[config.mk]
export PLATFORM = asap7
export DESIGN_NAME = core_lsu
export DESIGN_NICKNAME = d
export VERILOG_FILES = /design/src/rtl/core_lsu_pkg.sv /design/src/rtl/core_lsu_fifo.sv /design/src/rtl/core_lsu.sv
export SDC_FILE = /design/constraint.sdc
export NUM_CORES = 1
export LEC_CHECK = 0
export CAP_MARGIN = 20
export CORE_MARGIN = 0.75
export CORE_UTILIZATION = 31
export CORNER = WC
export DETAILED_ROUTE_END_ITERATION = 8
export DONT_BUFFER_PORTS = 1
export SLEW_MARGIN = 25
export SYNTH_ARGS = -nofsm -noshare
export SYNTH_HDL_FRONTEND = slang
export SYNTH_HIERARCHICAL = 1
export SYNTH_MINIMUM_KEEP_SIZE = 0
export SYNTH_SLANG_ARGS = --single-unit
[constraint.sdc]
# times in ps, capacitances in fF
create_clock -name clk -period 610 [get_ports clk]
set_clock_uncertainty 15 [all_clocks]
set_input_delay 30.5 -clock clk [delete_from_list [all_inputs] [get_ports clk]]
set_output_delay 30.5 -clock clk [all_outputs]
set_load 1 [all_outputs]
[src/rtl/core_lsu_pkg.sv]
// Shared definitions for the load/store unit.
//   - default bus/address/register widths
//   - access size encodings
//   - alignment check and load-data formatting helpers
package core_lsu_pkg;

  localparam int LSU_DATA_WIDTH     = 32;
  localparam int LSU_MEM_ADDR_WIDTH = 16;
  localparam int LSU_REG_ADDR_WIDTH = 5;

  typedef enum logic [1:0] {
    SIZE_BYTE = 2'd0,
    SIZE_HALF = 2'd1,
    SIZE_WORD = 2'd2
  } lsu_size_e;

  // Size code 3 is handled like a word everywhere in the unit.
  function automatic logic is_aligned(input logic [1:0] size, input logic [1:0] off);
    logic ok;
    case (size)
      SIZE_BYTE: ok = 1'b1;
      SIZE_HALF: ok = ~off[0];
      default:   ok = (off == 2'b00);
    endcase
    return ok;
  endfunction

  // Move the addressed lane down to bit 0, then trim to the access size
  // and extend according to the signedness of the load.
  function automatic logic [31:0] format_load(input logic [31:0] rdata,
                                              input logic [1:0]  off,
                                              input logic [1:0]  size,
                                              input logic        uns);
    logic [31:0] sh;
    logic [31:0] res;
    sh = rdata >> {off, 3'b000};
    case (size)
      SIZE_BYTE: res = uns ? {24'b0, sh[7:0]}  : {{24{sh[7]}}, sh[7:0]};
      SIZE_HALF: res = uns ? {16'b0, sh[15:0]} : {{16{sh[15]}}, sh[15:0]};
      default:   res = sh;
    endcase
    return res;
  endfunction

endpackage

[src/rtl/core_lsu_fifo.sv]
// Synchronous FIFO holding metadata of loads that were granted but whose
// data has not yet returned.
//   clk, rst_n      clock, async active-low reset (empties the FIFO)
//   push, wdata     write an entry; accepted when not full or when a pop
//                   happens in the same cycle
//   pop, rdata      rdata shows the head; pop removes it when non-empty
//   full, empty     occupancy flags
//   count           number of stored entries
module core_lsu_fifo #(
  parameter int WIDTH = 8,
  parameter int DEPTH = 2,
  parameter int CNT_W = $clog2(DEPTH + 1)
) (
  input  logic             clk,
  input  logic             rst_n,
  input  logic             push,
  input  logic [WIDTH-1:0] wdata,
  input  logic             pop,
  output logic [WIDTH-1:0] rdata,
  output logic             full,
  output logic             empty,
  output logic [CNT_W-1:0] count
);

  localparam int PTR_W = (DEPTH > 1) ? $clog2(DEPTH) : 1;

  logic [WIDTH-1:0] mem [DEPTH];
  logic [PTR_W-1:0] wr_ptr, rd_ptr;
  logic             wr_en, rd_en;

  function automatic logic [PTR_W-1:0] next_ptr(input logic [PTR_W-1:0] p);
    return (p == PTR_W'(DEPTH - 1)) ? '0 : p + PTR_W'(1);
  endfunction

  assign full  = (count == CNT_W'(DEPTH));
  assign empty = (count == '0);
  assign rd_en = pop & ~empty;
  // A same-cycle pop frees the slot the push is about to use.
  assign wr_en = push & (~full | rd_en);
  assign rdata = mem[rd_ptr];

  always_ff @(posedge clk) begin
    if (wr_en) mem[wr_ptr] <= wdata;
  end

  always_ff @(posedge clk or negedge rst_n) begin
    if (!rst_n) begin
      wr_ptr <= '0;
      rd_ptr <= '0;
      count  <= '0;
    end else begin
      if (wr_en) wr_ptr <= next_ptr(wr_ptr);
      if (rd_en) rd_ptr <= next_ptr(rd_ptr);
      case ({wr_en, rd_en})
        2'b10:   count <= count + CNT_W'(1);
        2'b01:   count <= count - CNT_W'(1);
        default: count <= count;
      endcase
    end
  end

endmodule

[src/rtl/core_lsu.sv]
// Memory-stage load/store unit driving a req/gnt/rvalid data interface.
//   m_*                 access request from the memory stage
//   stall_general_i     global freeze; blocks new requests only
//   data_*              data-memory interface (word-aligned address,
//                       byte enables, lane-replicated store data)
//   stall_o             hold the memory stage (waiting for grant or slot)
//   w_load_*            registered writeback of returned load data
//   misaligned_o        misaligned access presented this cycle
//   protocol_err_o      sticky: rvalid arrived with no load outstanding
module core_lsu
  import core_lsu_pkg::*;
#(
  parameter int DATA_WIDTH      = LSU_DATA_WIDTH,
  parameter int ADDR_WIDTH      = LSU_MEM_ADDR_WIDTH,
  parameter int REG_ADDR_WIDTH  = LSU_REG_ADDR_WIDTH,
  parameter int MAX_OUTSTANDING = 2
) (
  input  logic                      clk,
  input  logic                      rst_n,
  input  logic                      m_data_rd_i,
  input  logic                      m_data_wr_i,
  input  logic [DATA_WIDTH-1:0]     m_data_addr_i,
  input  logic [DATA_WIDTH-1:0]     m_wdata_i,
  input  logic [1:0]                m_size_i,
  input  logic                      m_unsigned_i,
  input  logic [REG_ADDR_WIDTH-1:0] m_regfile_waddr_i,
  input  logic                      m_FP_OP_i,
  input  logic                      stall_general_i,
  output logic                      data_req_o,
  input  logic                      data_gnt_i,
  output logic                      data_wr_o,
  output logic [ADDR_WIDTH-1:0]     data_addr_o,
  output logic [3:0]                data_be_o,
  output logic [DATA_WIDTH-1:0]     data_wdata_o,
  input  logic [DATA_WIDTH-1:0]     data_rdata_i,
  input  logic                      data_rvalid_i,
  output logic                      stall_o,
  output logic                      w_load_valid_o,
  output logic [REG_ADDR_WIDTH-1:0] w_load_waddr_o,
  output logic [DATA_WIDTH-1:0]     w_load_data_o,
  output logic                      w_load_fp_o,
  output logic                      misaligned_o,
  output logic                      protocol_err_o
);

  // metadata entry: {waddr, offset[1:0], size[1:0], unsigned, fp}
  localparam int META_W = REG_ADDR_WIDTH + 6;
  localparam int CNT_W  = $clog2(MAX_OUTSTANDING + 1);

  logic              access, aligned, is_load, limit_block;
  logic              push, pop;
  logic              fifo_full, fifo_empty;
  logic [CNT_W-1:0]  fifo_count;
  logic [META_W-1:0] push_meta, head_meta;
  logic              unused_bits;

  assign access  = m_data_rd_i | m_data_wr_i;
  assign is_load = m_data_rd_i & ~m_data_wr_i;
  assign aligned = is_aligned(m_size_i, m_data_addr_i[1:0]);

  // A full FIFO only blocks a load when no return frees a slot this cycle.
  assign limit_block = m_data_rd_i & fifo_full & ~data_rvalid_i;

  assign data_req_o   = access & aligned & ~stall_general_i & ~limit_block;
  assign stall_o      = (data_req_o & ~data_gnt_i) |
                        (access & aligned & limit_block & ~stall_general_i);
  assign misaligned_o = access & ~aligned;

  assign data_wr_o   = m_data_wr_i;
  assign data_addr_o = {m_data_addr_i[ADDR_WIDTH-1:2], 2'b00};

  always_comb begin
    data_be_o    = 4'b1111;
    data_wdata_o = m_wdata_i;
    case (m_size_i)
      SIZE_BYTE: begin
        data_be_o    = 4'b0001 << m_data_addr_i[1:0];
        data_wdata_o = {4{m_wdata_i[7:0]}};
      end
      SIZE_HALF: begin
        data_be_o    = m_data_addr_i[1] ? 4'b1100 : 4'b0011;
        data_wdata_o = {2{m_wdata_i[15:0]}};
      end
      default: ;
    endcase
  end

  assign push      = data_req_o & data_gnt_i & is_load;
  assign pop       = data_rvalid_i & ~fifo_empty;
  assign push_meta = {m_regfile_waddr_i, m_data_addr_i[1:0], m_size_i,
                      m_unsigned_i, m_FP_OP_i};

  core_lsu_fifo #(
    .WIDTH (META_W),
    .DEPTH (MAX_OUTSTANDING),
    .CNT_W (CNT_W)
  ) u_fifo (
    .clk   (clk),
    .rst_n (rst_n),
    .push  (push),
    .wdata (push_meta),
    .pop   (pop),
    .rdata (head_meta),
    .full  (fifo_full),
    .empty (fifo_empty),
    .count (fifo_count)
  );

  // Upper byte-address bits lie outside the data memory; count is only
  // informative here since full/empty carry the decisions.
  assign unused_bits = ^{fifo_count, m_data_addr_i[DATA_WIDTH-1:ADDR_WIDTH]};

  always_ff @(posedge clk or negedge rst_n) begin
    if (!rst_n) begin
      w_load_valid_o <= 1'b0;
      w_load_waddr_o <= '0;
      w_load_data_o  <= '0;
      w_load_fp_o    <= 1'b0;
      protocol_err_o <= 1'b0;
    end else begin
      w_load_valid_o <= pop;
      if (pop) begin
        w_load_waddr_o <= head_meta[META_W-1:6];
        w_load_data_o  <= format_load(data_rdata_i, head_meta[5:4],
                                      head_meta[3:2], head_meta[1]);
        w_load_fp_o    <= head_meta[0];
      end
      if (data_rvalid_i & fifo_empty) protocol_err_o <= 1'b1;
    end
  end

endmodule

[asap7_excerpts/config.mk]
# Some lines of asap7/config.mk
# A value set with ?= is a default, which the design's own settings replace.
export DONT_USE_CELLS          = *x1p*_ASAP7* *xp*_ASAP7*
export DONT_USE_CELLS          += SDF* ICG*
export IO_PLACER_H             ?= M4
export IO_PLACER_V             ?= M5
export PLACE_DENSITY ?= 0.60
export MIN_ROUTING_LAYER       ?= M2
export MIN_CLK_ROUTING_LAYER   ?= M4
export MAX_ROUTING_LAYER       ?= M7
[asap7_excerpts/tech.lef]
# Some lines of asap7/lef/asap7_tech_1x_201209.lef
LAYER M2
  TYPE ROUTING ;
  DIRECTION HORIZONTAL ;
  WIDTH 0.018 ;
  PITCH 0.045 0.036 ;
END M2
LAYER M3
  TYPE ROUTING ;
  DIRECTION VERTICAL ;
  PITCH 0.036 ;
  WIDTH 0.018 ;
END M3
LAYER M4
  TYPE ROUTING ;
  DIRECTION HORIZONTAL ;
  PITCH 0.048 ;
  WIDTH 0.024 ;
END M4
LAYER M5
  TYPE ROUTING ;
  DIRECTION VERTICAL ;
  PITCH 0.048 ;
  WIDTH 0.024 ;
END M5
LAYER M6
  TYPE ROUTING ;
  DIRECTION HORIZONTAL ;
  PITCH 0.064 ;
  WIDTH 0.032 ;
END M6
LAYER M7
  TYPE ROUTING ;
  DIRECTION VERTICAL ;
  PITCH 0.064 ;
  WIDTH 0.032 ;
  TYPE ROUTING ;
  DIRECTION VERTICAL ;
END M7
# Some lines of asap7/lef/asap7sc7p5t_28_R_1x_220121a.lef
SITE asap7sc7p5t
  CLASS CORE ;
  SIZE 0.054 BY 0.270 ;
END asap7sc7p5t
[asap7_excerpts/setRC.tcl]
# Some lines of asap7/setRC.tcl
# Resistance in kohm and capacitance in fF, per um of wire. Final timing uses extracted values instead.
set_layer_rc -layer M2 -resistance 4.62311E-02 -capacitance 1.84542E-01
set_layer_rc -layer M3 -resistance 3.63251E-02 -capacitance 1.53955E-01
set_layer_rc -layer M4 -resistance 2.03083E-02 -capacitance 1.89434E-01
set_layer_rc -layer M5 -resistance 1.93005E-02 -capacitance 1.71593E-01
set_layer_rc -layer M6 -resistance 1.18619E-02 -capacitance 1.76146E-01
set_layer_rc -layer M7 -resistance 1.25311E-02 -capacitance 1.47030E-01
set_wire_rc -signal -resistance 3.23151E-02 -capacitance 1.73323E-01
set_wire_rc -clock -resistance 5.13971E-02 -capacitance 1.44549E-01
[asap7_excerpts/cells.lib]
/* An excerpt, not the whole library; the values are those that the flow read. It holds, for a
   selection of cell families, the type with the most instances after synthesis (run 1). Some cells
   of the worst setup path after synthesis (run 1) are included. Some of that path's arcs have their
   delay table, with only the index points near the path's slews and loads. Of an arc's conditions,
   only those that set its delay on the path are kept. The other tables are samples, cut to their
   first index points. Units and nominal conditions, the same in each file, are given once. Other
   cells, attributes and tables are omitted. */
/* asap7/lib/NLDM/asap7sc7p5t_AO_RVT_SS_nldm_211120.lib.gz */
library (asap7sc7p5t_AO_RVT_SS_nldm_211120) {
  delay_model : table_lookup;
  capacitive_load_unit (1,ff);
  leakage_power_unit : "1pW";
  time_unit : "1ps";
  voltage_unit : "1V";
  nom_temperature : 100;
  nom_voltage : 0.63;
  operating_conditions (PVT_0P63V_100C) {
    process : 1;
    temperature : 100;
    voltage : 0.63;
  }
  lu_table_template (delay_template_7x7_x1) {
    variable_1 : input_net_transition;
    variable_2 : total_output_net_capacitance;
  }
  power_lut_template (power_template_7x7_x1) {
    variable_1 : input_transition_time;
    variable_2 : total_output_net_capacitance;
  }
  cell (AO21x1_ASAP7_75t_R) {
    area : 0.08748;
    leakage_power () {
      value : 1595.57;
    }
    pin (Y) {
      direction : output;
      function : "(A1 * A2) + (B)";
      max_capacitance : 46.08;
      internal_power () {
        related_pin : "B";
        when : "(!A1 * !A2)";
        rise_power (power_template_7x7_x1) {
          index_1 ("5, 10");
          index_2 ("0.72, 1.44, 2.88");
          values ( \
            "0.0825674, 0.085276, 0.087346", \
            "0.0801757, 0.0829891, 0.0852547" \
          );
        }
      }
    }
    pin (A1) {
      direction : input;
      capacitance : 0.514506;
    }
    pin (A2) {
      direction : input;
      capacitance : 0.528252;
    }
    pin (B) {
      direction : input;
      capacitance : 0.529141;
    }
  }
  cell (AOI221x1_ASAP7_75t_R) {
    area : 0.20412;
    pin (Y) {
      direction : output;
      function : "(!A1 * !B1 * !C) + (!A1 * !B2 * !C) + (!A2 * !B1 * !C) + (!A2 * !B2 * !C)";
      max_capacitance : 46.08;
      timing () {
        related_pin : "C";
        timing_sense : negative_unate;
        timing_type : combinational;
        when : "(A1 * !A2 * B1 * !B2)";
        cell_rise (delay_template_7x7_x1) {
          index_1 ("20, 40, 80");
          index_2 ("1.44, 2.88, 5.76, 11.52");
          values ( \
            "29.4786, 43.225, 70.7324, 125.143", \
            "35.2437, 49.0059, 76.4675, 130.741", \
            "43.933, 59.924, 87.7005, 142.3" \
          );
        }
      }
    }
    pin (A1) {
      direction : input;
      capacitance : 0.820883;
    }
    pin (A2) {
      direction : input;
      capacitance : 0.775728;
    }
    pin (B1) {
      direction : input;
      capacitance : 0.822134;
    }
    pin (B2) {
      direction : input;
      capacitance : 0.782233;
    }
    pin (C) {
      direction : input;
      capacitance : 0.816621;
    }
  }
  cell (AOI22x1_ASAP7_75t_R) {
    area : 0.1458;
    pin (Y) {
      direction : output;
      function : "(!A1 * !B1) + (!A1 * !B2) + (!A2 * !B1) + (!A2 * !B2)";
      max_capacitance : 46.08;
      timing () {
        related_pin : "B1";
        timing_sense : negative_unate;
        timing_type : combinational;
        when : "(!A1 * A2 * B2)";
        cell_rise (delay_template_7x7_x1) {
          index_1 ("10, 20, 40, 80");
          index_2 ("0.72, 1.44");
          values ( \
            "19.529, 24.1511", \
            "22.141, 26.7896", \
            "26.8379, 31.8662", \
            "33.1966, 39.2999" \
          );
        }
      }
    }
    pin (A1) {
      direction : input;
      capacitance : 0.987656;
    }
    pin (A2) {
      direction : input;
      capacitance : 1.12209;
    }
    pin (B1) {
      direction : input;
      capacitance : 0.901128;
    }
    pin (B2) {
      direction : input;
      capacitance : 1.03835;
    }
  }
}
/* asap7/lib/NLDM/asap7sc7p5t_INVBUF_RVT_SS_nldm_220122.lib.gz */
library (asap7sc7p5t_INVBUF_RVT_SS_nldm_211120) {
  lu_table_template (delay_template_7x7_x1) {
    variable_1 : input_net_transition;
    variable_2 : total_output_net_capacitance;
  }
  cell (BUFx2_ASAP7_75t_R) {
    area : 0.0729;
    leakage_power () {
      value : 1885.9;
    }
    pin (Y) {
      direction : output;
      function : "A";
      max_capacitance : 92.16;
    }
    pin (A) {
      direction : input;
      capacitance : 0.5065;
    }
  }
  cell (BUFx6f_ASAP7_75t_R) {
    area : 0.1458;
    pin (Y) {
      direction : output;
      function : "A";
      max_capacitance : 184.32;
      timing () {
        related_pin : "A";
        timing_sense : positive_unate;
        timing_type : combinational;
        cell_fall (delay_template_7x7_x1) {
          index_1 ("5, 10, 20, 40, 80");
          index_2 ("2.88, 5.76, 11.52, 23.04");
          values ( \
            "23.4347, 26.8166, 32.4494, 42.4492", \
            "25.3251, 28.6431, 34.2268, 44.2316", \
            "28.8082, 32.1925, 37.8381, 47.8333", \
            "35.6888, 39.0962, 44.7122, 54.6717", \
            "45.8207, 49.4843, 55.4354, 65.6246" \
          );
        }
      }
    }
    pin (A) {
      direction : input;
      capacitance : 1.11924;
    }
  }
  cell (INVx1_ASAP7_75t_R) {
    area : 0.04374;
    leakage_power () {
      value : 707.158;
    }
    pin (Y) {
      direction : output;
      function : "!A";
      max_capacitance : 46.08;
    }
    pin (A) {
      direction : input;
      capacitance : 0.578766;
    }
  }
}
/* asap7/lib/NLDM/asap7sc7p5t_OA_RVT_SS_nldm_211120.lib.gz */
library (asap7sc7p5t_OA_RVT_SS_nldm_211120) {
  lu_table_template (delay_template_7x7_x1) {
    variable_1 : input_net_transition;
    variable_2 : total_output_net_capacitance;
  }
  cell (OA211x2_ASAP7_75t_R) {
    area : 0.11664;
    pin (Y) {
      direction : output;
      function : "(A1 * B * C) + (A2 * B * C)";
      max_capacitance : 92.16;
      timing () {
        related_pin : "A2";
        timing_sense : positive_unate;
        timing_type : combinational;
        cell_fall (delay_template_7x7_x1) {
          index_1 ("5, 10, 20, 40");
          index_2 ("1.44, 2.88");
          values ( \
            "48.666, 54.7872", \
            "50.0065, 56.1222", \
            "52.4528, 58.554", \
            "58.2497, 64.3504" \
          );
        }
      }
    }
    pin (A1) {
      direction : input;
      capacitance : 0.452518;
    }
    pin (A2) {
      direction : input;
      capacitance : 0.481403;
    }
    pin (B) {
      direction : input;
      capacitance : 0.364942;
    }
    pin (C) {
      direction : input;
      capacitance : 0.375156;
    }
  }
}
/* asap7/lib/NLDM/asap7sc7p5t_SEQ_RVT_SS_nldm_220123.lib */
library (asap7sc7p5t_SEQ_RVT_SS_nldm_220123) {
  lu_table_template (delay_template_7x7) {
    variable_1 : input_net_transition;
    variable_2 : total_output_net_capacitance;
  }
  cell (DFFASRHQNx1_ASAP7_75t_R) {
    area : 0.37908;
    pin (QN) {
      direction : output;
      function : "IQN";
      max_capacitance : 46.08;
      timing () {
        related_pin : "CLK";
        timing_sense : non_unate;
        timing_type : rising_edge;
        cell_rise (delay_template_7x7) {
          index_1 ("5, 10");
          index_2 ("0.72, 1.44");
          values ( \
            "75.4111, 83.5419", \
            "77.2531, 85.3986" \
          );
        }
      }
    }
    pin (CLK) {
      direction : input;
      capacitance : 0.433982;
    }
    pin (D) {
      direction : input;
      capacitance : 0.527811;
    }
    pin (RESETN) {
      direction : input;
      capacitance : 0.704025;
    }
    pin (SETN) {
      direction : input;
      capacitance : 1.02641;
    }
    ff (IQN,IQNN) {
      clear : "!SETN";
      clocked_on : "CLK";
      next_state : "!D";
      preset : "!RESETN";
    }
  }
}
/* asap7/lib/NLDM/asap7sc7p5t_SIMPLE_RVT_SS_nldm_211120.lib.gz */
library (asap7sc7p5t_SIMPLE_RVT_SS_nldm_211120) {
  lu_table_template (delay_template_7x7_x1) {
    variable_1 : input_net_transition;
    variable_2 : total_output_net_capacitance;
  }
  power_lut_template (power_template_7x7_x1) {
    variable_1 : input_transition_time;
    variable_2 : total_output_net_capacitance;
  }
  cell (AND2x2_ASAP7_75t_R) {
    area : 0.08748;
    leakage_power () {
      value : 2258.46;
    }
    pin (Y) {
      direction : output;
      function : "(A * B)";
      max_capacitance : 92.16;
      internal_power () {
        related_pin : "B";
        rise_power (power_template_7x7_x1) {
          index_1 ("5, 10, 20");
          index_2 ("1.44, 2.88, 5.76");
          values ( \
            "0.138848, 0.144898, 0.150271", \
            "0.13715, 0.142799, 0.148319", \
            "0.133599, 0.138831, 0.144043" \
          );
        }
      }
    }
    pin (A) {
      direction : input;
      capacitance : 0.447496;
    }
    pin (B) {
      direction : input;
      capacitance : 0.490388;
    }
  }
  cell (NAND2x1_ASAP7_75t_R) {
    area : 0.08748;
    pin (Y) {
      direction : output;
      function : "(!A) + (!B)";
      max_capacitance : 46.08;
      timing () {
        related_pin : "A";
        timing_sense : negative_unate;
        timing_type : combinational;
        cell_fall (delay_template_7x7_x1) {
          index_1 ("40, 80");
          index_2 ("0.72, 1.44, 2.88");
          values ( \
            "18.3263, 22.4295, 29.7093", \
            "23.3257, 28.7459, 37.6811" \
          );
        }
      }
    }
    pin (A) {
      direction : input;
      capacitance : 0.924899;
    }
    pin (B) {
      direction : input;
      capacitance : 0.924444;
    }
  }
  cell (OR2x2_ASAP7_75t_R) {
    area : 0.08748;
    pin (Y) {
      direction : output;
      function : "(A) + (B)";
      max_capacitance : 92.16;
      timing () {
        related_pin : "A";
        timing_sense : positive_unate;
        timing_type : combinational;
        cell_fall (delay_template_7x7_x1) {
          index_1 ("20, 40");
          index_2 ("1.44, 2.88, 5.76");
          values ( \
            "39.4118, 44.6492, 53.2617", \
            "44.2834, 49.4875, 58.1488" \
          );
        }
      }
    }
    pin (A) {
      direction : input;
      capacitance : 0.473034;
    }
    pin (B) {
      direction : input;
      capacitance : 0.486821;
    }
  }
}
The excerpt's cells in the synthesized netlist (run 1)
{"cell_type": "AO21x1", "count": 87, "total_area_um2": 7.611}
{"cell_type": "INVx1", "count": 68, "total_area_um2": 2.974}
{"cell_type": "AND2x2", "count": 55, "total_area_um2": 4.811}
{"cell_type": "BUFx2", "count": 49, "total_area_um2": 3.572}
{"cell_type": "DFFASRHQNx1", "count": 44, "total_area_um2": 16.680}
{"cell_type": "NAND2x1", "count": 41, "total_area_um2": 3.587}
{"cell_type": "AOI22x1", "count": 16, "total_area_um2": 2.333}
{"cell_type": "OR2x2", "count": 11, "total_area_um2": 0.962}
{"cell_type": "OA211x2", "count": 9, "total_area_um2": 1.050}
{"cell_type": "BUFx6f", "count": 4, "total_area_um2": 0.583}
{"cell_type": "AOI221x1", "count": 1, "total_area_um2": 0.204}
{"cell_type": "other types (23)", "count": 128, "total_area_um2": 17.190}
{"cell_type": "all cells", "count": 513, "total_area_um2": 61.557}

Worst setup path after synthesis (run 1), arc by arc
No wires, ideal clock.
{"block": "synth_launch", "path_kind": "reg2reg", "launch_clk_at_ps": 0.0}
{"cell_type": "DFFASRHQNx1", "pins": "CLK to QN", "edges": "rise to rise", "input_transition_ps": 0.0, "output_load_fF": 0.51, "cell_delay_ps": 71.2}
{"cell_type": "BUFx2", "pins": "A to Y", "edges": "rise to rise", "input_transition_ps": 26.5, "output_load_fF": 3.79, "cell_delay_ps": 40.4}
{"cell_type": "BUFx2", "pins": "A to Y", "edges": "rise to rise", "input_transition_ps": 32.8, "output_load_fF": 8.69, "cell_delay_ps": 58.7}
{"cell_type": "NAND2x1", "pins": "A to Y", "edges": "rise to fall", "input_transition_ps": 66.9, "output_load_fF": 0.53, "cell_delay_ps": 20.3}
{"cell_type": "OA21x2", "pins": "B to Y", "edges": "fall to fall", "input_transition_ps": 18.3, "output_load_fF": 2.04, "cell_delay_ps": 31.6}
{"cell_type": "OR2x2", "pins": "A to Y", "edges": "fall to fall", "input_transition_ps": 21.0, "output_load_fF": 1.12, "cell_delay_ps": 38.5}
{"cell_type": "BUFx6f", "pins": "A to Y", "edges": "fall to fall", "input_transition_ps": 16.0, "output_load_fF": 4.54, "cell_delay_ps": 29.4}
{"cell_type": "OA211x2", "pins": "A2 to Y", "edges": "fall to fall", "input_transition_ps": 15.0, "output_load_fF": 0.81, "cell_delay_ps": 48.6}
{"cell_type": "AOI221x1", "pins": "C to Y", "edges": "fall to rise", "input_transition_ps": 21.3, "output_load_fF": 5.27, "cell_delay_ps": 66.4}
{"cell_type": "AOI21x1", "pins": "B to Y", "edges": "rise to fall", "input_transition_ps": 123.7, "output_load_fF": 6.65, "cell_delay_ps": 71.2}
{"cell_type": "BUFx6f", "pins": "A to Y", "edges": "fall to fall", "input_transition_ps": 79.0, "output_load_fF": 8.98, "cell_delay_ps": 52.6}
{"cell_type": "AOI22x1", "pins": "B1 to Y", "edges": "fall to rise", "input_transition_ps": 24.8, "output_load_fF": 0.53, "cell_delay_ps": 22.0}
{"block": "synth_capture", "t_arrival_ps": 550.9, "required_time_ps": 555.1, "setup_slack_ps": 4.2}

==> qor.json, run 1 <==
{
  "status": {
    "status": "completed"
  },
  "clocking": {
    "cts.root.buffer_cell": "BUFx4_ASAP7_75t_R",
    "postCtsSetupRepairBufs": 0,
    "cts.htree.levels": 3,
    "cts_tree": "built",
    "clkLatencyLatePin_ps": 89,
    "tritoncts_num_sinks": 66,
    "cts_made_buffers": 9,
    "clock_tree_buffer_depth": 2,
    "worst_setup_hold_path_clk_slew_ps": 32,
    "cts-hold-fix-buffers": 92
  },
  "sta": {
    "timing.final.crit_period_ps": 586,
    "final.setup.worst_slack_ps": 24.4,
    "unrepaired_setup_endpoints_after_global_routing": "no",
    "slew_headroom_pct": 51.7,
    "report.final.hold_viol_count": 0,
    "clock.fmax_ghz": 1.71,
    "final-max-slew-violation-count": 0,
    "layout_worst_path_cycle_share_pct": 96.0,
    "setup_violations": 0,
    "totalNegativeSetupSlack_ps": 0,
    "worst_slew_pin_slew_ps": 154
  },
  "final_layout": {
    "flow.area_growth_from_synthesis_pct": 16.8,
    "layout.nets": 734,
    "layoutNonFillerInstCount": 729,
    "final_util_pct": 37.2,
    "n_antenna_cell": 0,
    "layout-drive-gt1-share_pct": 41.6
  },
  "critical_path": {
    "regToRegStartpoint": "u_fifo/rd_ptr",
    "cp.required_ps": 659,
    "crit_path_max_incr_delay_ps": 145,
    "reg2reg_setup_slack_ps": 24,
    "critPathLaunchType": "register",
    "crit_path_cells": "NAND2x1, OA21x2, BUFx2, AND2x2, AO21x1, AO21x1, AOI21x1, BUFx3, AOI22x1, BUFx2",
    "criticalPathCategory": "reg2reg",
    "worst-r2r-cell-count": 10,
    "worst_path_max_delay_cell": "DFFASRHQNx1_ASAP7_75t_R",
    "critical_path.startpoint": "u_fifo/rd_ptr",
    "worstPathArrival_ps": 634,
    "rr_endpoint": "w_load_data_o[27]",
    "critical_path.max_fanout": 17,
    "nature_of_the_critical_path_endpoint": "register"
  },
  "detailed_routing": {
    "avg_vias_per_cell": 6.59,
    "routed_wl_mm": 1.48,
    "m2_length_um": 529,
    "routed-via-count": 4803,
    "routed-wl-m3_um": 701,
    "drt_iter0_drc": 112,
    "drt_pass_1_iters": 4,
    "route.detailed.drc": 0,
    "routed-wl-m4_um": 213,
    "ant_nets": 0,
    "wire_per_inst_um": 2.03
  },
  "synthesis": {
    "synth.most_common_cell": "AO21x1_ASAP7_75t_R",
    "synth_seq_area_share_pct": 37.5,
    "syn-cell-area_sq_um": 61.6,
    "synth-async-reset-ratio_pct": 66.7,
    "syn-instance-count": 513,
    "synth_area_leader_cell": "DFFASRHQNx1_ASAP7_75t_R",
    "synth.area.top_cells": "DFFASRHQNx1_ASAP7_75t_R (27%), AO21x1_ASAP7_75t_R (12%), DFFHQNx1_ASAP7_75t_R (10%)",
    "syn_area_per_cell_sq_um": 0.120,
    "yosys_register_bits": 66,
    "yosysWarningCount": 33,
    "synth_top_area_share_pct": 27.1,
    "synth_common_cells": "AO21x1_ASAP7_75t_R (87), INVx1_ASAP7_75t_R (68), AND2x2_ASAP7_75t_R (55)",
    "synth_top_flop_cell": "DFFASRHQNx1_ASAP7_75t_R",
    "synth.lib_cells_used.distinct": 34
  },
  "floorplan": {
    "num_rows": 51,
    "die_height_um": 15.6,
    "die_width_um": 15.6,
    "dieArea_sq_um": 243,
    "coreArea_sq_um": 193,
    "initial_core_util_pct": 31.8,
    "boundaryPins": 208
  },
  "grt": {
    "grt_max_degree": 45,
    "track_usage_pct": 7.41,
    "number_of_global_route_vias_before_repair": 4643,
    "grt-ovfl-total": 0,
    "global_route_wire_length_before_repair_mm": 2.34
  },
  "placement": {
    "dp_hpwl_mm": 1.09,
    "routabilityCongestion": 0.590,
    "dp_cells": 613,
    "detailedPlace.worstSlack_ps": 52.6,
    "placement.io_buffers": 0
  },
  "run": {
    "number_of_max_cap_violations": 0
  },
  "pwr": {
    "power_density_nw_per_um2": 7480,
    "power.ir.vdd_worst_mv": 1.99,
    "power.static_leakage_nw": 726
  },
  "min_path": {
    "min_delay_worst_endpoint": "u_fifo/mem[1][6]",
    "hold_path_depth": 4,
    "timing.hold.worst.start": "m_regfile_waddr_i[0]",
    "hold_class": "in2reg"
  }
}
## routing by layer
layer | up-vias | track usage [%] | share of wire [%]
M5 | 12 | 1.55 | 2.5
M6 | 0 | 0.156 | 0.067
M4 | 71 | 3.93 | 14
M1 | 1832 | - | -
M3 | 362 | 14.6 | 47
M2 | 2526 | 16.1 | 36
M7 | - | 0 | 0
## final cells by class
type / count / area, sq um
fillers: 909 / 121
multi-input cells: 318 / 30.8
inverters: 70 / 3.11
clock buffers: 12 / 1.18
flip-flops and latches: 66 / 23.1
clock inverters: 4 / 0.262
well taps: 102 / 2.97
repair buffers: 111 / 8.47
tie cells: 46 / 2.01
## state kept, by name (all words and copies together) (netlist names)
| register | count |
|---|---|
| u_fifo/rd_ptr | 1 |
| u_fifo/wr_ptr | 1 |
| w_load_data_o | 32 |
| w_load_fp_o | 1 |
| protocol_err_o | 1 |
| w_load_waddr_o | 5 |
| w_load_valid_o | 1 |
| u_fifo/count | 2 |
| u_fifo/mem | 22 |
## cells in the final DEF, fill, tap and decap left out, drive strengths merged, types with 3 or more instances in the layout
cell type	instances
BUF	123
AO21	96
INV	74
AND2	55
DFFASRHQN	44
TIEHI	44
OA21	42
NAND2	42
AND3	23
DFFHQN	22
AOI22	16
OR2	11
OA211	9
AO22	6
OR3	4
AOI21	3
## power breakdown
| group | total, W | switching [W] | internal [W] |
|---|---|---|---|
| Sequential | 0.000187 | 0.0000239 | 0.000163 |
| Clock | 0.0000623 | 0.0000349 | 0.0000273 |
| Combinational | 0.000289 | 0.000139 | 0.000149 |
## metrics by stage
stage	total power, W	hold WS (ps)	cell area, sq um
CTS	0.000538	0.0213	71.2
detailed placement	0.000444	-11.5	62.9
floorplan	0.000423	-12.7	63.4
finish	0.000538	6.09	71.9
global route	0.000562	0.354	71.9
global placement	0.000439	-11.6	62.7
## logic make-up (layout without fill, tap and decap cells)
group                  count (synthesis)  in the layout  synth area share, %
AO/OA/AOI/OAI                        177            177                 29.6
XOR/XNOR                               2              2                0.521
buffers and inverters                126            197                 12.2
flip-flops                            66             66                 37.5
other                                  3             46                0.213
AND/OR/NAND/NOR                      139            139                 19.9
## worst max path at each step
stage	endpoint	slack, ps
6_report	w_load_data_o[27]	24
5_1_grt	w_load_data_o[27]	0.8
4_1_cts	w_load_data_o[26]	20
3_5_place_dp	w_load_data_o[26]	53
3_3_place_gp	w_load_data_o[30]	28
2_1_floorplan	w_load_data_o[21]	4
## critical path, delay by kind of cell, from the launching register on
family	cells	cell delay [ps]
AOI/OAI and AO/OA	5	165
and+or+nand+nor	2	83
DFF	1	145
buffers and inverters	3	148
(Power assumes the default switching activity.)
==> run 2, diff against run 1 <==
==> constraint.sdc (replaced) <==
# times in ps, capacitances in fF
create_clock -name clk -period 610 [get_ports clk]
set_clock_uncertainty 15 [all_clocks]
set_input_delay 91.5 -clock clk [delete_from_list [all_inputs] [get_ports clk]]
set_output_delay 91.5 -clock clk [all_outputs]
set_load 1 [all_outputs]
==> qor.json, run 2 (synthesis results as in run 1) <==
{
  "sta": {
    "setup_violations": {"value": 0, "change": "unchanged"},
    "unrepaired_setup_endpoints_after_global_routing": {"value": "no", "change": "unchanged"},
    "totalNegativeSetupSlack": {"value": 0, "unit": "ps", "change": "unchanged"},
    "final-max-slew-violation-count": {"value": 0, "change": "unchanged"},
    "timing.final.crit_period": {"value": 561, "unit": "ps", "change": "was 586 ps"},
    "worst_slew_pin_slew": {"value": 216, "unit": "ps", "change": "was 154 ps"},
    "layout_worst_path_cycle_share": {"value": 91.9, "unit": "%", "change": "was 96.0%"},
    "clock.fmax": {"value": 1.78, "unit": "GHz", "change": "was 1.71 GHz"},
    "report.final.hold_viol_count": {"value": 0, "change": "unchanged"},
    "slew_headroom": {"value": 32.5, "unit": "%", "change": "was 51.7%"}
  },
  "detailed_routing": {
    "ant_nets": {"value": 0, "change": "unchanged"},
    "drt_iter0_drc": {"value": 95, "change": "was 112"},
    "wire_per_inst": {"value": 2.21, "unit": "um", "change": "was 2.03 um"},
    "route.detailed.drc": {"value": 0, "change": "unchanged"},
    "avg_vias_per_cell": {"value": 6.85, "change": "was 6.59"},
    "routed_wl": {"value": 1.44, "unit": "mm", "change": "was 1.48 mm"},
    "routed-via-count": {"value": 4460, "change": "was 4803"},
    "drt_pass_1_iters": {"value": 4, "change": "unchanged"}
  },
  "final_layout": {
    "layout.nets": {"value": 656, "change": "was 734"},
    "multi_input_comb_area": {"value": 30.8, "unit": "sq um", "change": "unchanged"},
    "largest_registers": {"value": "w_load_data_o: 32 flops, u_fifo/mem: 22 flops, w_load_waddr_o: 5 flops", "change": "unchanged"},
    "final_cell_mix": {"value": "AO21x1_ASAP7_75t_R (87), INVx1_ASAP7_75t_R (68), AND2x2_ASAP7_75t_R (55), DFFASRHQNx1_ASAP7_75t_R (44), TIEHIx1_ASAP7_75t_R (44)", "change": "was BUFx2_ASAP7_75t_R (107), AO21x1_ASAP7_75t_R (87), INVx1_ASAP7_75t_R (69), AND2x2_ASAP7_75t_R (55)"},
    "max_flop_register": {"value": "w_load_data_o", "change": "unchanged"},
    "layout-drive-gt1-share": {"value": 33.5, "unit": "%", "change": "was 41.6%"},
    "final_util": {"value": 34.2, "unit": "%", "change": "was 37.2%"},
    "layout.cells.most_common": {"value": "AO21x1_ASAP7_75t_R", "change": "was BUFx2_ASAP7_75t_R"},
    "largest_register_ff_count": {"value": 32, "change": "unchanged"},
    "flow.area_growth_from_synthesis": {"value": 7.53, "unit": "%", "change": "was 16.8%"},
    "final.fill_count": {"value": 900, "change": "was 909"},
    "n_antenna_cell": {"value": 0, "change": "unchanged"},
    "area_used_by_sequential_logic_in_the_layout": {"value": 23.1, "unit": "sq um", "change": "unchanged"}
  },
  "min_path": {
    "min_delay_worst_endpoint": {"value": "w_load_waddr_o[4]", "change": "was u_fifo/mem[1][6]"},
    "timing.hold.worst.start": {"value": "data_rvalid_i", "change": "was m_regfile_waddr_i[0]"},
    "hold_class": {"value": "in2reg", "change": "unchanged"},
    "hold_path_depth": {"value": 2, "change": "was 4"}
  },
  "placement": {
    "dp_hpwl": {"value": 1.09, "unit": "mm", "change": "about the same"},
    "routabilityCongestion": {"value": 0.583, "change": "was 0.590"},
    "placement.io_buffers": {"value": 0, "change": "unchanged"}
  },
  "pwr": {
    "power_report.internal_total": {"value": 0.000322, "unit": "W", "change": "was 0.000339 W"},
    "power.ir.vdd_worst": {"value": 1.55, "unit": "mV", "change": "was 1.99 mV"},
    "power_density": {"value": 7720, "unit": "nW/um^2", "change": "was 7480 nW/um^2"},
    "power.static_leakage": {"value": 644, "unit": "nW", "change": "was 726 nW"},
    "p_sw_share": {"value": 36.9, "unit": "%", "change": "was 36.8%"},
    "power_frac_comb": {"value": 50.3, "unit": "%", "change": "was 53.7%"},
    "sequentialPowerShare": {"value": 36.5, "unit": "%", "change": "was 34.8%"},
    "switchingPower": {"value": 0.000188, "unit": "W", "change": "was 0.000198 W"},
    "clkPwrFrac": {"value": 13.2, "unit": "%", "change": "was 11.6%"}
  },
  "critical_path": {
    "critical_path.max_fanout": {"value": 13, "change": "was 17"},
    "nature_of_the_critical_path_endpoint": {"value": "register", "change": "unchanged"},
    "critPathLaunchType": {"value": "register", "change": "unchanged"},
    "regToRegStartpoint": {"value": "u_fifo/count[0]", "change": "was u_fifo/rd_ptr"},
    "rr_endpoint": {"value": "u_fifo/wr_ptr", "change": "was w_load_data_o[27]"},
    "crit_path_cells": {"value": "AND2x2, INVx1, NAND2x1, INVx1, OR3x2, NAND2x2, AND2x2", "change": "was NAND2x1, OA21x2, BUFx2, AND2x2, AO21x1, AO21x1, AOI21x1, BUFx3, AOI22x1, BUFx2"},
    "reg2reg_setup_slack": {"value": 49, "unit": "ps", "change": "was 24 ps"},
    "worstPathArrival": {"value": 610, "unit": "ps", "change": "was 634 ps"},
    "criticalPathCategory": {"value": "reg2reg", "change": "unchanged"},
    "cp.required": {"value": 659, "unit": "ps", "change": "about the same"},
    "crit_path_max_incr_delay": {"value": 124, "unit": "ps", "change": "was 145 ps"},
    "worst_path_max_delay_cell": {"value": "DFFASRHQNx1_ASAP7_75t_R", "change": "unchanged"},
    "worst-r2r-cell-count": {"value": 7, "change": "was 10"}
  },
  "floorplan": {
    "die_width": {"value": 15.6, "unit": "um", "change": "unchanged"},
    "initial_core_util": {"value": 31.8, "unit": "%", "change": "unchanged"},
    "boundaryPins": {"value": 208, "change": "unchanged"},
    "dieArea": {"value": 243, "unit": "sq um", "change": "unchanged"},
    "die_height": {"value": 15.6, "unit": "um", "change": "unchanged"},
    "num_rows": {"value": 51, "change": "unchanged"},
    "coreArea": {"value": 193, "unit": "sq um", "change": "unchanged"}
  },
  "grt": {
    "grt_max_degree": {"value": 45, "change": "unchanged"},
    "grt-ovfl-total": {"value": 0, "change": "unchanged"},
    "global_route_wire_length_before_repair": {"value": 2.23, "unit": "mm", "change": "was 2.34 mm"},
    "track_usage": {"value": 7.21, "unit": "%", "change": "was 7.41%"},
    "number_of_global_route_vias_before_repair": {"value": 4325, "change": "was 4643"}
  },
  "clocking": {
    "cts_made_buffers": {"value": 9, "change": "unchanged"},
    "clock_tree_buffer_depth": {"value": 2, "change": "unchanged"},
    "worst_setup_hold_path_clk_slew": {"value": 33, "unit": "ps", "change": "was 32 ps"},
    "cts.root.buffer_cell": {"value": "BUFx4_ASAP7_75t_R", "change": "unchanged"},
    "cts.htree.levels": {"value": 3, "change": "unchanged"},
    "clkLatencyLatePin": {"value": 90, "unit": "ps", "change": "was 89 ps"},
    "tritoncts_num_sinks": {"value": 66, "change": "unchanged"},
    "cts_tree": {"value": "built", "change": "unchanged"}
  },
  "run": {
    "number_of_max_cap_violations": {"value": 0, "change": "unchanged"}
  },
  "status": {
    "status": {"value": "completed", "change": "unchanged"}
  }
}
==> run 2: layout make-up <==
type | instances | share of cell area, %
clock inverters | 2 | 0.220
flip-flops and latches | 66 | 34.9
tie cells | 46 | 3.04
clock buffers | 14 | 2.20
repair buffers | 33 | 3.92
well taps | 102 | 4.49
inverters | 70 | 4.69
multi-input cells | 318 | 46.5
==> run 2: per-stage QoR <==
stage / setup WS [ps] / area [sq um] / hold WS, ps / cells / power (W)
after global routing: 22.4 / 66.2 / 1.30 / 651 / 0.000534
after floorplan: 4.19 / 63.4 / 48.3 / 556 / 0.000423
after detailed placement: 50.4 / 62.9 / 49.3 / 613 / 0.000445
after global placement: 40.8 / 62.7 / 49.6 / 611 / 0.000439
final: 49.3 / 66.2 / 6.70 / 651 / 0.000511
after CTS: 48.5 / 66.2 / 2.93 / 651 / 0.000515
==> run 2: worst max-delay path: cells and delay by family (launching register included) <==
family        cells  cell delay, ps
buf+inv           2              79
flops             1             124
simple gates      5             312
==> run 2: layer usage <==
layer  GRT usage, %  routed length, um
M3             13.8                660
M5             2.22                 47
M2             15.3                510
M7                0                  0
M6            0.156                  1
M4             4.09                217
==> run 2: power groups by stage <==
| stage | registers, W | logic [W] | clock network, W |
|---|---|---|---|
| after floorplan | 0.000184 | 0.000238 | 0 |
| after global placement | 0.000190 | 0.000250 | 0 |
| after detailed placement | 0.000190 | 0.000255 | 0 |
| after CTS | 0.000187 | 0.000259 | 0.0000685 |
| after global routing | 0.000189 | 0.000273 | 0.0000716 |
| final | 0.000186 | 0.000257 | 0.0000674 |
==> run 2: repair_timing <==
| item | 4_1_cts | 5_1_grt |
|---|---|---|
| setup buffers | 0 | 0 |
| hold endpoints to repair | 64 | 0 |
| hold buffers | 22 | 0 |
==> run 2: how the worst max path moves through the flow <==
stage | endpoint | slack [ps] | cells after the start | start
finish | u_fifo/wr_ptr | 49 | 7 | u_fifo/count[0]
global route | u_fifo/mem[0][8] | 22 | 8 | u_fifo/count[0]
CTS | u_fifo/wr_ptr | 49 | 7 | u_fifo/count[0]
detailed placement | u_fifo/wr_ptr | 50 | 7 | u_fifo/count[0]
global placement | w_load_data_o[30] | 41 | 7 | u_fifo/rd_ptr
floorplan | w_load_data_o[21] | 4 | 11 | u_fifo/rd_ptr
==> run 3, diff against run 2 <==
--- a/config.mk
+++ b/config.mk
@@ -6,11 +6,14 @@
 export NUM_CORES = 1
 export LEC_CHECK = 0
 export CAP_MARGIN = 20
+export CELL_PAD_IN_SITES_DETAIL_PLACEMENT = 1
+export CELL_PAD_IN_SITES_GLOBAL_PLACEMENT = 2
 export CORE_MARGIN = 0.75
 export CORE_UTILIZATION = 31
 export CORNER = WC
 export DETAILED_ROUTE_END_ITERATION = 8
 export DONT_BUFFER_PORTS = 1
+export PLACE_DENSITY_LB_ADDON = 0.1
 export SLEW_MARGIN = 25
 export SYNTH_ARGS = -nofsm -noshare
 export SYNTH_HDL_FRONTEND = slang
==> qor.json, run 3 (synthesis results as in run 1) <==
{
  "critical_path": {
    "critPathLaunchType": {"value": "register", "change": "unchanged"},
    "regToRegStartpoint": {"value": "u_fifo/rd_ptr", "change": "was u_fifo/count[0]"},
    "criticalPathCategory": {"value": "reg2reg", "change": "unchanged"},
    "critical_path.max_fanout": {"value": 17, "change": "was 13"},
    "worst-r2r-cell-count": {"value": 9, "change": "was 7"},
    "cp.required": {"value": 652, "unit": "ps", "change": "was 659 ps"},
    "nature_of_the_critical_path_endpoint": {"value": "register", "change": "unchanged"},
    "worstPathArrival": {"value": 615, "unit": "ps", "change": "was 610 ps"},
    "critical_path.startpoint": {"value": "u_fifo/rd_ptr", "change": "was u_fifo/count[0]"},
    "critPathCapture": {"value": "w_load_data_o[26]", "change": "was u_fifo/wr_ptr"},
    "rr_endpoint": {"value": "w_load_data_o[26]", "change": "was u_fifo/wr_ptr"},
    "reg2reg_setup_slack": {"value": 37, "unit": "ps", "change": "was 49 ps"}
  },
  "grt": {
    "grt-ovfl-total": {"value": 0, "change": "unchanged"},
    "grt_max_degree": {"value": 45, "change": "unchanged"},
    "global_route_wire_length_before_repair": {"value": 2.33, "unit": "mm", "change": "was 2.23 mm"},
    "number_of_global_route_vias_before_repair": {"value": 4394, "change": "was 4325"},
    "track_usage": {"value": 7.70, "unit": "%", "change": "was 7.21%"}
  },
  "clocking": {
    "cts.root.buffer_cell": {"value": "BUFx4_ASAP7_75t_R", "change": "unchanged"},
    "clkLatencyLatePin": {"value": 95, "unit": "ps", "change": "was 90 ps"},
    "cts_tree": {"value": "built", "change": "unchanged"},
    "cts_made_buffers": {"value": 9, "change": "unchanged"},
    "clock_tree_buffer_depth": {"value": 2, "change": "unchanged"},
    "cts.htree.levels": {"value": 3, "change": "unchanged"},
    "tritoncts_num_sinks": {"value": 66, "change": "unchanged"},
    "postCtsSetupRepairBufs": {"value": 0, "change": "unchanged"},
    "cts-hold-fix-buffers": {"value": 22, "change": "unchanged"},
    "worst_setup_hold_path_clk_slew": {"value": 36, "unit": "ps", "change": "was 33 ps"}
  },
  "final_layout": {
    "layout.cells.most_common": {"value": "AO21x1_ASAP7_75t_R", "change": "unchanged"},
    "largest_registers": {"value": "w_load_data_o: 32 flops, u_fifo/mem: 22 flops, w_load_waddr_o: 5 flops", "change": "unchanged"},
    "max_flop_register": {"value": "w_load_data_o", "change": "unchanged"},
    "largest_register_ff_count": {"value": 32, "change": "unchanged"},
    "flow.area_growth_from_synthesis": {"value": 9.12, "unit": "%", "change": "was 7.53%"},
    "layoutNonFillerInstCount": {"value": 659, "change": "was 651"},
    "final_cell_mix": {"value": "AO21x1_ASAP7_75t_R (87), INVx1_ASAP7_75t_R (68), AND2x2_ASAP7_75t_R (55), DFFASRHQNx1_ASAP7_75t_R (44), TIEHIx1_ASAP7_75t_R (44)", "change": "unchanged"},
    "layout-drive-gt1-share": {"value": 34.5, "unit": "%", "change": "was 33.5%"},
    "final.fill_count": {"value": 1190, "change": "was 900"},
    "n_antenna_cell": {"value": 0, "change": "unchanged"},
    "layout.nets": {"value": 664, "change": "was 656"}
  },
  "detailed_routing": {
    "route.detailed.drc": {"value": 0, "change": "unchanged"},
    "routed-wl-m4": {"value": 151, "unit": "um", "change": "was 217 um"},
    "ant_nets": {"value": 0, "change": "unchanged"},
    "routed-wl-m3": {"value": 687, "unit": "um", "change": "was 660 um"},
    "routed_wl": {"value": 1.56, "unit": "mm", "change": "was 1.44 mm"},
    "avg_vias_per_cell": {"value": 6.81, "change": "was 6.85"},
    "drt_pass_1_iters": {"value": 3, "change": "was 4"},
    "m2_length": {"value": 609, "unit": "um", "change": "was 510 um"},
    "wire_per_inst": {"value": 2.37, "unit": "um", "change": "was 2.21 um"},
    "routed-via-count": {"value": 4490, "change": "was 4460"},
    "drt_iter0_drc": {"value": 129, "change": "was 95"}
  },
  "pwr": {
    "sequentialPowerShare": {"value": 35.5, "unit": "%", "change": "was 36.5%"},
    "power_density": {"value": 7800, "unit": "nW/um^2", "change": "was 7720 nW/um^2"},
    "power.ir.vdd_worst": {"value": 1.38, "unit": "mV", "change": "was 1.55 mV"},
    "clkPwrFrac": {"value": 15.0, "unit": "%", "change": "was 13.2%"},
    "p_total": {"value": 0.000524, "unit": "W", "change": "was 0.000511 W"},
    "switchingPower": {"value": 0.000196, "unit": "W", "change": "was 0.000188 W"},
    "power_frac_comb": {"value": 49.5, "unit": "%", "change": "was 50.3%"},
    "power_report.internal_total": {"value": 0.000327, "unit": "W", "change": "was 0.000322 W"},
    "power.static_leakage": {"value": 662, "unit": "nW", "change": "was 644 nW"},
    "p_sw_share": {"value": 37.4, "unit": "%", "change": "was 36.9%"}
  },
  "floorplan": {
    "boundaryPins": {"value": 208, "change": "unchanged"},
    "num_rows": {"value": 51, "change": "unchanged"},
    "initial_core_util": {"value": 31.8, "unit": "%", "change": "unchanged"},
    "die_width": {"value": 15.6, "unit": "um", "change": "unchanged"},
    "die_height": {"value": 15.6, "unit": "um", "change": "unchanged"},
    "dieArea": {"value": 243, "unit": "sq um", "change": "unchanged"},
    "coreArea": {"value": 193, "unit": "sq um", "change": "unchanged"}
  },
  "run": {
    "number_of_max_cap_violations": {"value": 0, "change": "unchanged"}
  },
  "placement": {
    "routabilityCongestion": {"value": 0.543, "change": "was 0.583"},
    "dp_cells": {"value": 613, "change": "unchanged"},
    "placement.io_buffers": {"value": 0, "change": "unchanged"},
    "dp_hpwl": {"value": 1.16, "unit": "mm", "change": "was 1.09 mm"},
    "detailedPlace.worstSlack": {"value": 42.7, "unit": "ps", "change": "was 50.4 ps"}
  },
  "sta": {
    "final-max-slew-violation-count": {"value": 0, "change": "unchanged"},
    "clock.fmax": {"value": 1.74, "unit": "GHz", "change": "was 1.78 GHz"},
    "final.setup.worst_slack": {"value": 36.7, "unit": "ps", "change": "was 49.3 ps"},
    "unrepaired_setup_endpoints_after_global_routing": {"value": "no", "change": "unchanged"},
    "timing.final.crit_period": {"value": 573, "unit": "ps", "change": "was 561 ps"},
    "totalNegativeSetupSlack": {"value": 0, "unit": "ps", "change": "unchanged"},
    "setup_violations": {"value": 0, "change": "unchanged"},
    "final.hold.worst_slack": {"value": 5.31, "unit": "ps", "change": "was 6.70 ps"},
    "layout_worst_path_cycle_share": {"value": 94.0, "unit": "%", "change": "was 91.9%"},
    "slew_headroom": {"value": 48.2, "unit": "%", "change": "was 32.5%"},
    "worst_slew_pin_slew": {"value": 166, "unit": "ps", "change": "was 216 ps"},
    "report.final.hold_viol_count": {"value": 0, "change": "unchanged"}
  },
  "min_path": {
    "hold_class": {"value": "in2async", "change": "was in2reg"}
  },
  "status": {
    "status": {"value": "completed", "change": "unchanged"}
  }
}
[run 3: cell count changes in the layout (fill, tap and decap cells not counted)]
cell                before  now
INVx6_ASAP7_75t_R        0    1
BUFx3_ASAP7_75t_R        0    2
BUFx2_ASAP7_75t_R       32   36
INVx5_ASAP7_75t_R        0    1
INVx4_ASAP7_75t_R        0    1
BUFx4_ASAP7_75t_R       10    9
BUFx4f_ASAP7_75t_R       2    0
INVx3_ASAP7_75t_R        3    2
BUFx10_ASAP7_75t_R       0    3
[run 3: power by group through the flow]
| stage | Clock, W | Combinational [W] | Sequential (W) |
|---|---|---|---|
| after floorplan | 0 | 0.000238 | 0.000184 |
| after global placement | 0 | 0.000254 | 0.000190 |
| after detailed placement | 0 | 0.000258 | 0.000190 |
| after CTS | 0.0000803 | 0.000263 | 0.000186 |
| after global routing | 0.0000836 | 0.000276 | 0.000189 |
| final | 0.0000786 | 0.000259 | 0.000186 |
[run 3: worst min path at each step]
| stage | from | end | slack (ps) | cells past startpoint |
|---|---|---|---|---|
| finish | rst_n | w_load_data_o[18] | 5 | 2 |
| global route | m_data_addr_i[0] | u_fifo/mem[1][4] | 0.6 | 2 |
| CTS | m_size_i[0] | u_fifo/mem[1][2] | 0.9 | 2 |
| detailed placement | rst_n | w_load_data_o[19] | 50 | 0 |
| global placement | rst_n | w_load_data_o[18] | 50 | 0 |
| floorplan | rst_n | protocol_err_o | 48 | 0 |
[run 3: critical path, cell delays in order (launching register included)]
cell and delay [ps]:
DFFASRHQNx1_ASAP7_75t_R 145, NAND2x1_ASAP7_75t_R 40, OA21x2_ASAP7_75t_R 45, BUFx2_ASAP7_75t_R 62
OR2x2_ASAP7_75t_R 51, OAI21x1_ASAP7_75t_R 20, AOI221x1_ASAP7_75t_R 38, AOI21x1_ASAP7_75t_R 22
BUFx3_ASAP7_75t_R 57, AOI22x1_ASAP7_75t_R 34
[run 3: metal layers]
metal	vias to the layer above	global-route usage [%]	part of all wire, %
M2	2413	16.2	39
M3	253	14.2	44
M6	0	0.0261	0
M4	130	3.76	9.7
M1	1692	-	-
M5	2	4.02	7.1
M7	-	0	0
[run 3: per-stage QoR]
| step | cell area, sq um | utilization (%) |
|---|---|---|
| 5_1_grt | 67.2 | 34.7 |
| 3_5_place_dp | 63.0 | 32.6 |
| 2_1_floorplan | 63.4 | - |
| 6_report | 67.2 | 34.7 |
| 4_1_cts | 66.6 | 34.4 |
| 3_3_place_gp | 62.7 | 32.4 |
[run 3: layout make-up]
type / instances / area, sq um / share of cell area [%]
Multi-Input combinational cell: 318 / 30.8 / 45.9
Sequential cell: 66 / 23.1 / 34.4
Timing Repair Buffer: 41 / 3.30 / 4.91
Inverter: 70 / 3.11 / 4.62
Tap cell: 102 / 2.97 / 4.43
Tie cell: 46 / 2.01 / 3.00
Clock buffer: 12 / 1.50 / 2.24
Clock inverter: 4 / 0.379 / 0.564
